[src/rtl/pipe_ctrl_pkg.sv]
// Shared Y86-64 encodings (icodes, stats, RNONE), run-state codes and FSM state type
// for the pipeline control block.
package pipe_ctrl_pkg;

    localparam logic [3:0] INOP    = 4'h1;
    localparam logic [3:0] IMRMOVQ = 4'h5;
    localparam logic [3:0] IJXX    = 4'h7;
    localparam logic [3:0] IRET    = 4'h9;
    localparam logic [3:0] IPOPQ   = 4'hB;

    localparam logic [3:0] RNONE   = 4'hF;

    localparam logic [2:0] SAOK    = 3'd1;
    localparam logic [2:0] SHLT    = 3'd2;
    localparam logic [2:0] SADR    = 3'd3;
    localparam logic [2:0] SINS    = 3'd4;

    localparam logic [1:0] RS_RUN    = 2'd0;
    localparam logic [1:0] RS_DRAIN  = 2'd1;
    localparam logic [1:0] RS_HALTED = 2'd2;
    localparam logic [1:0] RS_EXC    = 2'd3;

    typedef enum logic [2:0] {
        StRun,
        StDrain,
        StHalted,
        StStep,
        StExc
    } run_st_e;

    function automatic logic is_fault(input logic [2:0] stat);
        return (stat == SADR) || (stat == SINS) || (stat == SHLT);
    endfunction

endpackage

[src/rtl/pipe_ctrl_hazard_detect.sv]
// hazard_detect: combinational load/use, ret, mispredict and exception terms
// for the five-stage Y86-64 pipeline.
module hazard_detect
    import pipe_ctrl_pkg::*;
(
    input  logic [3:0] i_D_icode,
    input  logic [3:0] i_d_srcA,
    input  logic [3:0] i_d_srcB,
    input  logic [3:0] i_E_icode,
    input  logic [3:0] i_E_dstM,
    input  logic       i_e_Cnd,
    input  logic [3:0] i_M_icode,
    input  logic [2:0] i_m_stat,
    input  logic [2:0] i_W_stat,
    output logic       o_lu,
    output logic       o_ret,
    output logic       o_mp,
    output logic       o_exc,
    output logic       o_w_fault
);

    logic w_e_load;

    assign w_e_load  = (i_E_icode == IMRMOVQ) || (i_E_icode == IPOPQ);
    // RNONE must never alias a register read, even if srcA/srcB also carry RNONE.
    assign o_lu      = w_e_load && (i_E_dstM != RNONE) &&
                       ((i_E_dstM == i_d_srcA) || (i_E_dstM == i_d_srcB));
    assign o_ret     = (i_D_icode == IRET) || (i_E_icode == IRET) || (i_M_icode == IRET);
    assign o_mp      = (i_E_icode == IJXX) && !i_e_Cnd;
    assign o_w_fault = is_fault(i_W_stat);
    assign o_exc     = is_fault(i_m_stat) || o_w_fault;

endmodule

[src/rtl/pipe_ctrl.sv]
// pipe_ctrl: Y86-64 stall/bubble strobes, debug run/halt/step FSM and retire counter.
// Define PIPE_PERF_CNT_EN to build the cycle, load/use and mispredict counters.
module pipe_ctrl
    import pipe_ctrl_pkg::*;
#(
    parameter int unsigned CNT_W = 32
) (
    input  logic             clk_i,
    input  logic             rst_i,
    input  logic [3:0]       D_icode_i,
    input  logic [3:0]       d_srcA_i,
    input  logic [3:0]       d_srcB_i,
    input  logic [3:0]       E_icode_i,
    input  logic [3:0]       E_dstM_i,
    input  logic             e_Cnd_i,
    input  logic [3:0]       M_icode_i,
    input  logic [2:0]       m_stat_i,
    input  logic [3:0]       W_icode_i,
    input  logic [2:0]       W_stat_i,
    input  logic             dbg_halt_i,
    input  logic             dbg_step_i,
    input  logic             dbg_resume_i,
    output logic             F_stall_o,
    output logic             D_stall_o,
    output logic             D_bubble_o,
    output logic             E_bubble_o,
    output logic             M_bubble_o,
    output logic             W_stall_o,
    output logic [1:0]       run_state_o,
    output logic             halted_o,
    output logic [CNT_W-1:0] retire_cnt_o,
    output logic [CNT_W-1:0] cycle_cnt_o,
    output logic [CNT_W-1:0] lu_cnt_o,
    output logic [CNT_W-1:0] mp_cnt_o
);

    logic             w_lu;
    logic             w_ret;
    logic             w_mp;
    logic             w_exc;
    logic             w_w_fault;
    logic             w_fz;
    logic             w_pipe_empty;
    logic             w_retire;
    run_st_e          r_state;
    run_st_e          w_state_nxt;
    logic [CNT_W-1:0] r_retire_cnt;

    hazard_detect u_hazard_detect (
        .i_D_icode (D_icode_i),
        .i_d_srcA  (d_srcA_i),
        .i_d_srcB  (d_srcB_i),
        .i_E_icode (E_icode_i),
        .i_E_dstM  (E_dstM_i),
        .i_e_Cnd   (e_Cnd_i),
        .i_M_icode (M_icode_i),
        .i_m_stat  (m_stat_i),
        .i_W_stat  (W_stat_i),
        .o_lu      (w_lu),
        .o_ret     (w_ret),
        .o_mp      (w_mp),
        .o_exc     (w_exc),
        .o_w_fault (w_w_fault)
    );

    // STEP is the one frozen-mode cycle that lets a single fetch through.
    assign w_fz = (r_state == StDrain) || (r_state == StHalted) || (r_state == StExc);

    // lu and mp both decode E_icode exclusively, so D_stall and D_bubble never collide.
    assign F_stall_o  = w_lu | w_ret | w_fz;
    assign D_stall_o  = w_lu;
    assign D_bubble_o = w_mp | (!w_lu & (w_ret | w_fz));
    assign E_bubble_o = w_mp | w_lu;
    assign M_bubble_o = w_exc;
    assign W_stall_o  = w_w_fault;

    assign w_pipe_empty = (D_icode_i == INOP) && (E_icode_i == INOP) && (M_icode_i == INOP)
                          && !w_lu;

    always_comb begin
        w_state_nxt = r_state;
        case (r_state)
            StRun:    if (dbg_halt_i) w_state_nxt = StDrain;
            StDrain:  if (w_pipe_empty) w_state_nxt = StHalted;
            StHalted: begin
                if (dbg_resume_i) begin
                    w_state_nxt = StRun;
                end else if (dbg_step_i) begin
                    w_state_nxt = StStep;
                end
            end
            StStep:   w_state_nxt = StDrain;
            StExc:    w_state_nxt = StExc;
            default:  w_state_nxt = StRun;
        endcase
        if (W_stat_i != SAOK) begin
            w_state_nxt = StExc;
        end
    end

    always_ff @(posedge clk_i) begin
        if (rst_i) begin
            r_state <= StRun;
        end else begin
            r_state <= w_state_nxt;
        end
    end

    always_comb begin
        run_state_o = RS_RUN;
        case (r_state)
            StRun:    run_state_o = RS_RUN;
            StDrain:  run_state_o = RS_DRAIN;
            StStep:   run_state_o = RS_DRAIN;
            StHalted: run_state_o = RS_HALTED;
            StExc:    run_state_o = RS_EXC;
            default:  run_state_o = RS_RUN;
        endcase
    end

    assign halted_o = (r_state == StHalted);

    assign w_retire = (W_icode_i != INOP) && (W_stat_i == SAOK) && !w_w_fault;

    always_ff @(posedge clk_i) begin
        if (rst_i) begin
            r_retire_cnt <= '0;
        end else if (w_retire) begin
            r_retire_cnt <= r_retire_cnt + CNT_W'(1);
        end
    end

    assign retire_cnt_o = r_retire_cnt;

`ifdef PIPE_PERF_CNT_EN
    logic             w_active;
    logic [CNT_W-1:0] r_cycle_cnt;
    logic [CNT_W-1:0] r_lu_cnt;
    logic [CNT_W-1:0] r_mp_cnt;

    assign w_active = (r_state == StRun) || (r_state == StDrain) || (r_state == StStep);

    always_ff @(posedge clk_i) begin
        if (rst_i) begin
            r_cycle_cnt <= '0;
            r_lu_cnt    <= '0;
            r_mp_cnt    <= '0;
        end else begin
            if (w_active) r_cycle_cnt <= r_cycle_cnt + CNT_W'(1);
            if (w_lu)     r_lu_cnt    <= r_lu_cnt + CNT_W'(1);
            if (w_mp)     r_mp_cnt    <= r_mp_cnt + CNT_W'(1);
        end
    end

    assign cycle_cnt_o = r_cycle_cnt;
    assign lu_cnt_o    = r_lu_cnt;
    assign mp_cnt_o    = r_mp_cnt;
`else
    assign cycle_cnt_o = '0;
    assign lu_cnt_o    = '0;
    assign mp_cnt_o    = '0;
`endif

endmodule
[config.mk]
export PLATFORM = ihp-sg13g2
export DESIGN_NAME = pipe_ctrl
export DESIGN_NICKNAME = d
export VERILOG_FILES = /design/src/rtl/pipe_ctrl_pkg.sv /design/src/rtl/pipe_ctrl_hazard_detect.sv /design/src/rtl/pipe_ctrl.sv
export SDC_FILE = /design/constraint.sdc
export NUM_CORES = 1
export LEC_CHECK = 0
export BUFFER_PORTS_ARGS = -buffer_cell sg13g2_buf_2
export CAP_MARGIN = 10
export CORE_UTILIZATION = 45
export DETAILED_ROUTE_END_ITERATION = 8
export GPL_TIMING_DRIVEN = 1
export PLACE_DENSITY_LB_ADDON = 0.1
export SLEW_MARGIN = 30
export SYNTH_ARGS = -nofsm -noshare
export SYNTH_HDL_FRONTEND = slang
export SYNTH_SLANG_ARGS = --single-unit
[constraint.sdc]
create_clock -name clk_i -period 1.65 [get_ports clk_i]
set_input_delay 0.165 -clock clk_i [delete_from_list [all_inputs] [get_ports clk_i]]
set_output_delay 0.165 -clock clk_i [all_outputs]
set_load 0.01 [all_outputs]
==> results.yml, run 1 <==
status:
  status: "completed"
clock_network:
  hold_buffers: 0
  postCtsSetupBuffers: 0
  cts_tree: "built"
  cts_resized: 0
  path_clk_slew_ns: 0.04
  numCtsBuffers: 9
  clkLatencyLatePin_ns: 0.22
  cts_max_path_buffers: 2
  clock-sinks: 35
  ctsHtreeMaxLevel: 3
  clockRootBuffer: "buf_4"
floorplan:
  die_w_microns: 136
  die_area_sq_um: 18400
  die_y_microns: 136
  start_util: 0.463
  row_count: 26
  nWellTaps: 0
  ios: 177
  coreArea_sq_um: 9810
route:
  wire_per_inst_microns: 21.3
  wl_metal2_mm: 5.48
  dr.pass1.iters: 4
  route.metal3.wl_mm: 4.49
  viasPerCell: 4.62
  drtIter0Drc: 139
  num_vias: 2188
  drc: 0
  drt_wl_total_mm: 10.1
  route.metal4.wl_microns: 117
  antenna_left: 0
timing:
  finalHoldViolCount: 0
  finalSetupViolations: 0
  slew_violations: 0
  tns_ns: 0
  rsz0062_at_grt: "false"
  finClkSkew_ns: 0.00312
  drv_fanout: 0
  fin_crit_sh: 0.887
  min_period_ns: 1.46
  tightestPinTransition_ns: 0.213
  max_slew_margin: 0.915
  fmax_mhz: 683
placed_design:
  portBuffers: 80
  hpwl_mm: 8.66
  place.gp.congestion: 0.557
  place_area_sq_um: 5510
yosys:
  ys_seq_area_frac: 0.377
  syn_area_per_cell_sq_um: 13.2
  ys_ff_latch: 35
  ys_top_cells_by_area: "dfrbpq_1 38%, buf_1 16%, nand4_1 5.3%"
  synthCells: 344
  yosys.area.top_type_share: 0.377
  yosys_warnings: 1
  synth_area_leader_cell: "dfrbpq_1"
  yosys.cell_types.count: 28
  syn_area_sq_um: 4550
layout:
  n_fill_cell: 584
  final_common_cell: "tielo"
  stdcell_area_sq_um: 5670
  area_growth_pct: 24.7
  nNetsFinal: 511
  insertedDiodeCount: 0
  final_cell_mix: "96 x tielo, 80 x buf_2, 35 x dfrbpq_1, 35 x tiehi, 24 x nor2_1"
  drive_above_1_share: 0.194
power_and_ir_drop:
  cellPowerDensity_nw_per_um2: 305
  ir_drop_mv: 4.88
  power_leakage_nw: 275
setup_path:
  critPathMaxFanout: 8
  cp-end-kind: "flop"
  cp-start-kind: "flop"
  crit_slowest_cell: "dfrbpq_1"
  cp.arrival_ns: 1.55
  critPathKind: "flop to flop"
  critPathRequiredTime_ns: 1.74
  slowest_delay_ns: 0.23
  cp_cell_sequence: "nand4_1 > nor4_2 > nand4_1 > buf_1 > buf_1 > or3_1 > a21oi_1"
grt:
  antenna_found_initial: 0
  grt_max_degree: 9
  grtUsageTotal: 0.0724
  grt_overflow: 0
  first_global_vias: 2301
  grt_pass1_wl_mm: 14.9
job:
  drv_cap: 0
hold_path:
  hold_class: "input pin to flop"
==> synth_stat cells (all sizes together) <==
cell type / number
and3: 4
or3: 17
nand3: 12
nor4: 1
dfrbpq: 35
and4: 4
and2: 6
nand3b: 1
nand2b: 10
mux2: 1
a22oi: 2
nor2b: 2
a21oi: 22
inv: 14
nor3: 5
tiehi: 1
nand2: 8
nand4: 22
xnor2: 15
tielo: 1
buf: 106
nor2: 25
o21ai: 20
xor2: 9
or4: 1
==> where the power goes <==
| group | internal (W) | switching (W) | total (W) |
|---|---|---|---|
| Sequential | 0.00115 | 0.00000202 | 0.00115 |
| Combinational | 0.0000536 | 0.000111 | 0.000164 |
| Clock | 0.000209 | 0.000206 | 0.000415 |
==> area by class of cell <==
| cell class | instances | area [sq um] | area share |
|---|---|---|---|
| inverters | 14 | 76.2 | 0.0134 |
| repair buffers | 93 | 820 | 0.145 |
| multi-input cells | 187 | 1950 | 0.344 |
| flip-flops and latches | 35 | 1710 | 0.302 |
| clock buffers | 9 | 131 | 0.0230 |
| clock inverters | 5 | 27.2 | 0.00480 |
| tie cells | 131 | 951 | 0.168 |
==> through the flow <==
stage / hold slack [ns] / setup slack (ns) / util / cells / power [W]
6_report: 0.0923 / 0.187 / 0.578 / 474 / 0.00173
5_1_grt: 0.0658 / 0.0477 / 0.578 / 474 / 0.00180
3_3_place_gp: 0.312 / 0.259 / 0.562 / 460 / 0.00131
2_1_floorplan: 0.290 / 0.442 / - / 473 / 0.00130
3_5_place_dp: 0.320 / 0.183 / 0.562 / 460 / 0.00132
4_1_cts: 0.0830 / 0.170 / 0.578 / 474 / 0.00173
==> layer usage <==
layer / vias to the layer above / track usage / share of wire
Metal5: - / 0 / 0
Metal4: 0 / 0 / 0.012
Metal3: 20 / 0.117 / 0.44
Metal2: 952 / 0.180 / 0.54
Metal1: 1216 / - / -
==> worst max-delay path, delay by kind of cell, from the launching register on <==
family                 cells  cell delay, ns
and+or+nand+nor            4            0.72
DFF                        1            0.23
AOI/OAI and AO/OA          1            0.08
buffers and inverters      2            0.31
==> final timing paths <==
| kind | cells past startpoint | endpoint | start | slack (ns) |
|---|---|---|---|---|
| min reg2reg | 2 | retire_cnt_o[20] | retire_cnt_o[20] | 0.33 |
| min | 2 | r_state[2] | rst_i | 0.09 |
| max reg2reg | 7 | retire_cnt_o[27] | retire_cnt_o[7] | 0.19 |
| max | 7 | retire_cnt_o[27] | retire_cnt_o[7] | 0.19 |
==> state kept, by name, summed over array words and instances, names as in the netlist <==
name,count
retire_cnt_o,32
r_state,3
==> kinds of logic after synthesis <==
group	Yosys count	synth area share
buffers and inverters	120	0.191
AND/OR/NAND/NOR	118	0.260
AO/OA/AOI/OAI	44	0.0886
flip-flops	35	0.377
XOR/XNOR	24	0.0766
other	2	0.00319
multiplexers	1	0.00399
No activity file was read; power rests on OpenSTA's default activity.
==> inputs of run 2 (changes only) <==
--- a/config.mk
+++ b/config.mk
@@ -11,6 +11,7 @@
 export DETAILED_ROUTE_END_ITERATION = 8
 export GPL_TIMING_DRIVEN = 1
 export PLACE_DENSITY_LB_ADDON = 0.1
+export SETUP_SLACK_MARGIN = 0.4
 export SLEW_MARGIN = 30
 export SYNTH_ARGS = -nofsm -noshare
 export SYNTH_HDL_FRONTEND = slang
==> results.yml, run 2 (synthesized netlist as in run 1, its figures left out) <==
setup_path:
  critPathMaxFanout: 4
  slowest_delay_ns: 0.21
  crit_slowest_cell: "dfrbpq_2"
  cp-start-kind: "flop"
  cp_top_family: "simple AND/OR/NAND/NOR gates"
  critPathRequiredTime_ns: 1.77
  cp-end-kind: "flop"
  cp_cell_sequence: "nand4_1 > nor2_2 > buf_1 > buf_1 > buf_2 > buf_2 > nand4_1 > xnor2_1 > and2_1"
  critPathKind: "flop to flop"
  r2r_setup_slack_ns: 0.38
  critPathBufInv: 4
  cp.arrival_ns: 1.39
power_and_ir_drop:
  cellPowerDensity_nw_per_um2: 285
  p_int_w: 0.00141
  ir_drop_mv: 4.22
  swShare: 0.187
  p_sw_w: 0.000326
  power.share.sequential: 0.663
  p_comb_frac: 0.096
  power_frac_clock: 0.242
  power_leakage_nw: 253
layout:
  final_common_cell: "tielo"
  final_cell_mix: "96 x tielo, 89 x buf_2, 40 x buf_1, 35 x tiehi, 24 x nor2_1"
  nNetsFinal: 550
  insertedDiodeCount: 0
  drive_above_1_share: 0.261
  area_growth_pct: 34.4
  largest_reg_flops: 32
clock_network:
  clkLatencyLatePin_ns: 0.23
  path_clk_slew_ns: 0.04
  cts_tree: "built"
  hold_buffers: 0
  clock-sinks: 35
  numCtsBuffers: 9
  cts_max_path_buffers: 2
  clockRootBuffer: "buf_4"
  ctsHtreeMaxLevel: 3
route:
  viasPerCell: 4.65
  num_vias: 2386
  dr.pass1.iters: 4
  antenna_left: 0
  drt_wl_total_mm: 10.9
  drc: 0
  wire_per_inst_microns: 21.2
  drtIter0Drc: 106
timing:
  drv_fanout: 0
  finalSetupViolations: 0
  slew_violations: 0
  tns_ns: 0
  fin_crit_sh: 0.772
  fmax_mhz: 785
  setup_ws_ns: 0.377
  finClkSkew_ns: 0.00357
  min_period_ns: 1.27
  tightestPinTransition_ns: 0.215
  max_slew_margin: 0.914
  rsz0062_at_grt: "true"
  finalHoldViolCount: 0
job:
  drv_cap: 0
placed_design:
  hpwl_mm: 8.66
  pre_cts_ws_ns: 0.183
  portBuffers: 80
  place.gp.congestion: 0.557
grt:
  grt_max_degree: 9
  grtUsageTotal: 0.0744
  grtUsagemetal2: 0.187
  grt_overflow: 0
  metal4_usage: 0
  first_global_vias: 2346
  antenna_found_initial: 0
  metal3_usage: 0.118
  grt_pass1_wl_mm: 15.3
  grt_most_used_layer: "Metal2"
floorplan:
  row_count: 26
  ios: 177
  die_w_microns: 136
  die_area_sq_um: 18400
  die_y_microns: 136
  coreArea_sq_um: 9810
  start_util: 0.463
  nWellTaps: 0
status:
  status: "completed"
hold_path:
  hold_class: "input pin to flop"
-- run 2: worst paths after layout --
| path | start | to | cells past startpoint |
|---|---|---|---|
| worst max-delay path | retire_cnt_o[4] | retire_cnt_o[13] | 9 |
| worst max register to register | retire_cnt_o[4] | retire_cnt_o[13] | 9 |
| worst min-delay path | rst_i | r_state[2] | 2 |
| worst min register to register | retire_cnt_o[20] | retire_cnt_o[20] | 2 |
-- run 2: worst reg2reg max path: stages (launching register included) --
cell and delay (ns):
dfrbpq_2 0.21, nand4_1 0.16, nor2_2 0.14, buf_1 0.10, buf_1 0.06, buf_2 0.07
buf_2 0.07, nand4_1 0.14, xnor2_1 0.13, and2_1 0.08
-- run 2: what timing repair did --
item | in CTS | in global routing
setup buffers | 14 | 25
endpoints found under the setup margin | 17 | 27
endpoints found under the hold margin | 0 | 0
pin swaps | 7 | 20
gates resized for setup | 22 | 24
-- run 2: layout make-up --
class,instances,area [sq um]
Multi-Input combinational cell,187,2010
Clock inverter,5,27.2
Clock buffer,9,131
Inverter,14,76.2
Timing Repair Buffer,132,1170
Sequential cell,35,1750
Fill cell,557,3700
Tie cell,131,951
-- run 2: power by group through the flow --
| stage | Combinational, W | Clock, W | Sequential (W) |
|---|---|---|---|
| floorplan | 0.000139 | 0 | 0.00116 |
| global placement | 0.000150 | 0 | 0.00116 |
| detailed placement | 0.000153 | 0 | 0.00116 |
| CTS | 0.000153 | 0.000430 | 0.00115 |
| global route | 0.000186 | 0.000466 | 0.00115 |
| finish | 0.000167 | 0.000420 | 0.00115 |
-- run 2: metrics by stage --
step | cell area (sq um) | utilization | instances | hold WS [ns] | total power [W]
detailed placement | 5510 | 0.562 | 460 | 0.320 | 0.00132
CTS | 5820 | 0.593 | 488 | 0.0830 | 0.00173
global route | 6110 | 0.623 | 513 | 0.0703 | 0.00180
floorplan | 5480 | - | 473 | 0.290 | 0.00130
finish | 6110 | 0.623 | 513 | 0.0886 | 0.00174
global placement | 5510 | 0.562 | 460 | 0.312 | 0.00131
-- run 2: metal layers --
layer   vias up  wire length, microns  share of wire
Metal5        -                     0              0
Metal4        0                   119          0.011
Metal3       34                  4730           0.43
Metal2     1055                  6030           0.55
Metal1     1297                     -              -
==> inputs of run 3 (changes only) <==
==> constraint.sdc (replaced) <==
create_clock -name clk_i -period 1.2 [get_ports clk_i]
set_input_delay 0.12 -clock clk_i [delete_from_list [all_inputs] [get_ports clk_i]]
set_output_delay 0.12 -clock clk_i [all_outputs]
set_load 0.01 [all_outputs]
==> results.yml, run 3 (synthesized netlist as in run 1, its figures left out) <==
power_and_ir_drop:
  p_comb_frac: 0.109
  power_leakage_nw: 239
  p_int_w: 0.00199
  ir_drop_mv: 5.12
  p_sw_w: 0.000450
  cellPowerDensity_nw_per_um2: 366
  power_frac_clock: 0.241
  p_total_w: 0.00244
  swShare: 0.184
  power.share.sequential: 0.649
layout:
  nNetsFinal: 568
  drive_above_1_share: 0.302
  largest_reg_flops: 32
  insertedDiodeCount: 0
  area_growth_pct: 46.7
  fin_cells: 533
  final_cell_mix: "96 x tielo, 91 x buf_2, 36 x buf_1, 35 x tiehi, 23 x nor2_1"
  final_common_cell: "tielo"
floorplan:
  die_area_sq_um: 18400
  nWellTaps: 0
  ios: 177
  coreArea_sq_um: 9810
  start_util: 0.463
  die_y_microns: 136
  row_count: 26
  die_w_microns: 136
grt:
  grtUsageTotal: 0.0768
  grt_overflow: 0
  grtUsagemetal2: 0.203
  first_global_vias: 2417
  antenna_found_initial: 0
  grt_most_used_layer: "Metal2"
  grt_max_degree: 9
  metal4_usage: 0
  metal3_usage: 0.115
  grt_pass1_wl_mm: 15.7
setup_path:
  critPathKind: "flop to flop"
  cp.arrival_ns: 1.28
  cp_cell_sequence: "nand4_1 > buf_2 > buf_2 > nor3_2 > nand4_1 > buf_4 > buf_8 > or3_1 > a21oi_1"
  crit_slowest_cell: "dfrbpq_2"
  critPathMaxFanout: 7
  slowest_delay_ns: 0.19
  cp-end-kind: "flop"
  critPathRequiredTime_ns: 1.30
  cp-start-kind: "flop"
timing:
  min_period_ns: 1.18
  fin_crit_sh: 0.987
  finClkSkew_ns: 0.00541
  slew_violations: 0
  finalSetupViolations: 0
  fmax_mhz: 844
  tns_ns: 0
  drv_fanout: 0
  tightestPinTransition_ns: 0.213
  rsz0062_at_grt: "true"
  max_slew_margin: 0.915
  finalHoldViolCount: 0
route:
  wl_metal2_mm: 6.26
  drt_wl_total_mm: 11.1
  route.metal4.wl_microns: 193
  drc: 0
  route.metal3.wl_mm: 4.67
  wire_per_inst_microns: 20.9
  drtIter0Drc: 99
  dr.pass1.iters: 4
  antenna_left: 0
  num_vias: 2406
  viasPerCell: 4.51
clock_network:
  ctsHtreeMaxLevel: 3
  clock-sinks: 35
  clkLatencyLatePin_ns: 0.22
  path_clk_slew_ns: 0.04
  hold_buffers: 0
  clockRootBuffer: "buf_4"
  cts_tree: "built"
  cts_max_path_buffers: 2
  numCtsBuffers: 9
placed_design:
  place_inst: 491
  hpwl_mm: 8.83
  portBuffers: 80
  place.gp.congestion: 0.528
job:
  drv_cap: 0
hold_path:
  hold_class: "input pin to flop"
status:
  status: "completed"
[run 3: cell count changes in the layout (fill, tap and decap cells not counted), moves of 3 or more]
cell    previous run  this run
buf_1             40        36
buf_16             0         3
buf_4              9        13
buf_8              3        18
[run 3: per-stage QoR]
step	instance area [sq um]	util	setup slack [ns]	hold WS [ns]
after detailed placement	5820	0.593	0.0126	0.308
after floorplan	5540	-	0.0766	0.252
after CTS	6400	0.652	0.0152	0.102
final	6670	0.680	0.0153	0.121
after global routing	6670	0.680	-0.0597	0.109
after global placement	5820	0.593	0.0307	0.308
[run 3: routing by layer]
metal,share of wire,vias up
Metal2,0.56,1029
Metal4,0.017,2
Metal5,0.00027,-
Metal1,-,1336
Metal3,0.42,39
[run 3: layout make-up]
type                            instances  area [sq um]
Clock inverter                          5          27.2
Multi-Input combinational cell        187          2020
Sequential cell                        35          1750
Fill cell                             499          3140
Tie cell                              131           951
Inverter                               14          90.7
Clock buffer                           11           145
Timing Repair Buffer                  150          1690
[run 3: path summary, 6_finish.rpt]
kind / cells after the start / endpoint / slack [ns] / start
max reg2reg: 9 / retire_cnt_o[17] / 0.02 / retire_cnt_o[12]
min reg2reg: 2 / retire_cnt_o[31] / 0.32 / retire_cnt_o[31]
min: 3 / r_state[1] / 0.12 / dbg_resume_i
max: 9 / retire_cnt_o[17] / 0.02 / retire_cnt_o[12]
[run 3: power groups by stage]
stage                     clock, W  combinational, W  sequential, W
final                     0.000589          0.000267        0.00159
after global routing      0.000653          0.000294        0.00158
after CTS                 0.000606          0.000238        0.00159
after detailed placement         0          0.000212        0.00160
after global placement           0          0.000209        0.00160
after floorplan                  0          0.000193        0.00160
[run 3: critical path: cells and delay by family (launching register included)]
kind	cells	cell delay, ns
AOI/OAI and AO/OA	1	0.07
buffers and inverters	4	0.38
and+or+nand+nor	4	0.42
DFF	1	0.19
[run 3: what timing repair did]
action | CTS | global route
setup endpoints to repair | 40 | 54
setup buffers | 20 | 6
pin swaps | 31 | 10
endpoints found under the hold margin | 0 | 0
resized for setup | 31 | 35
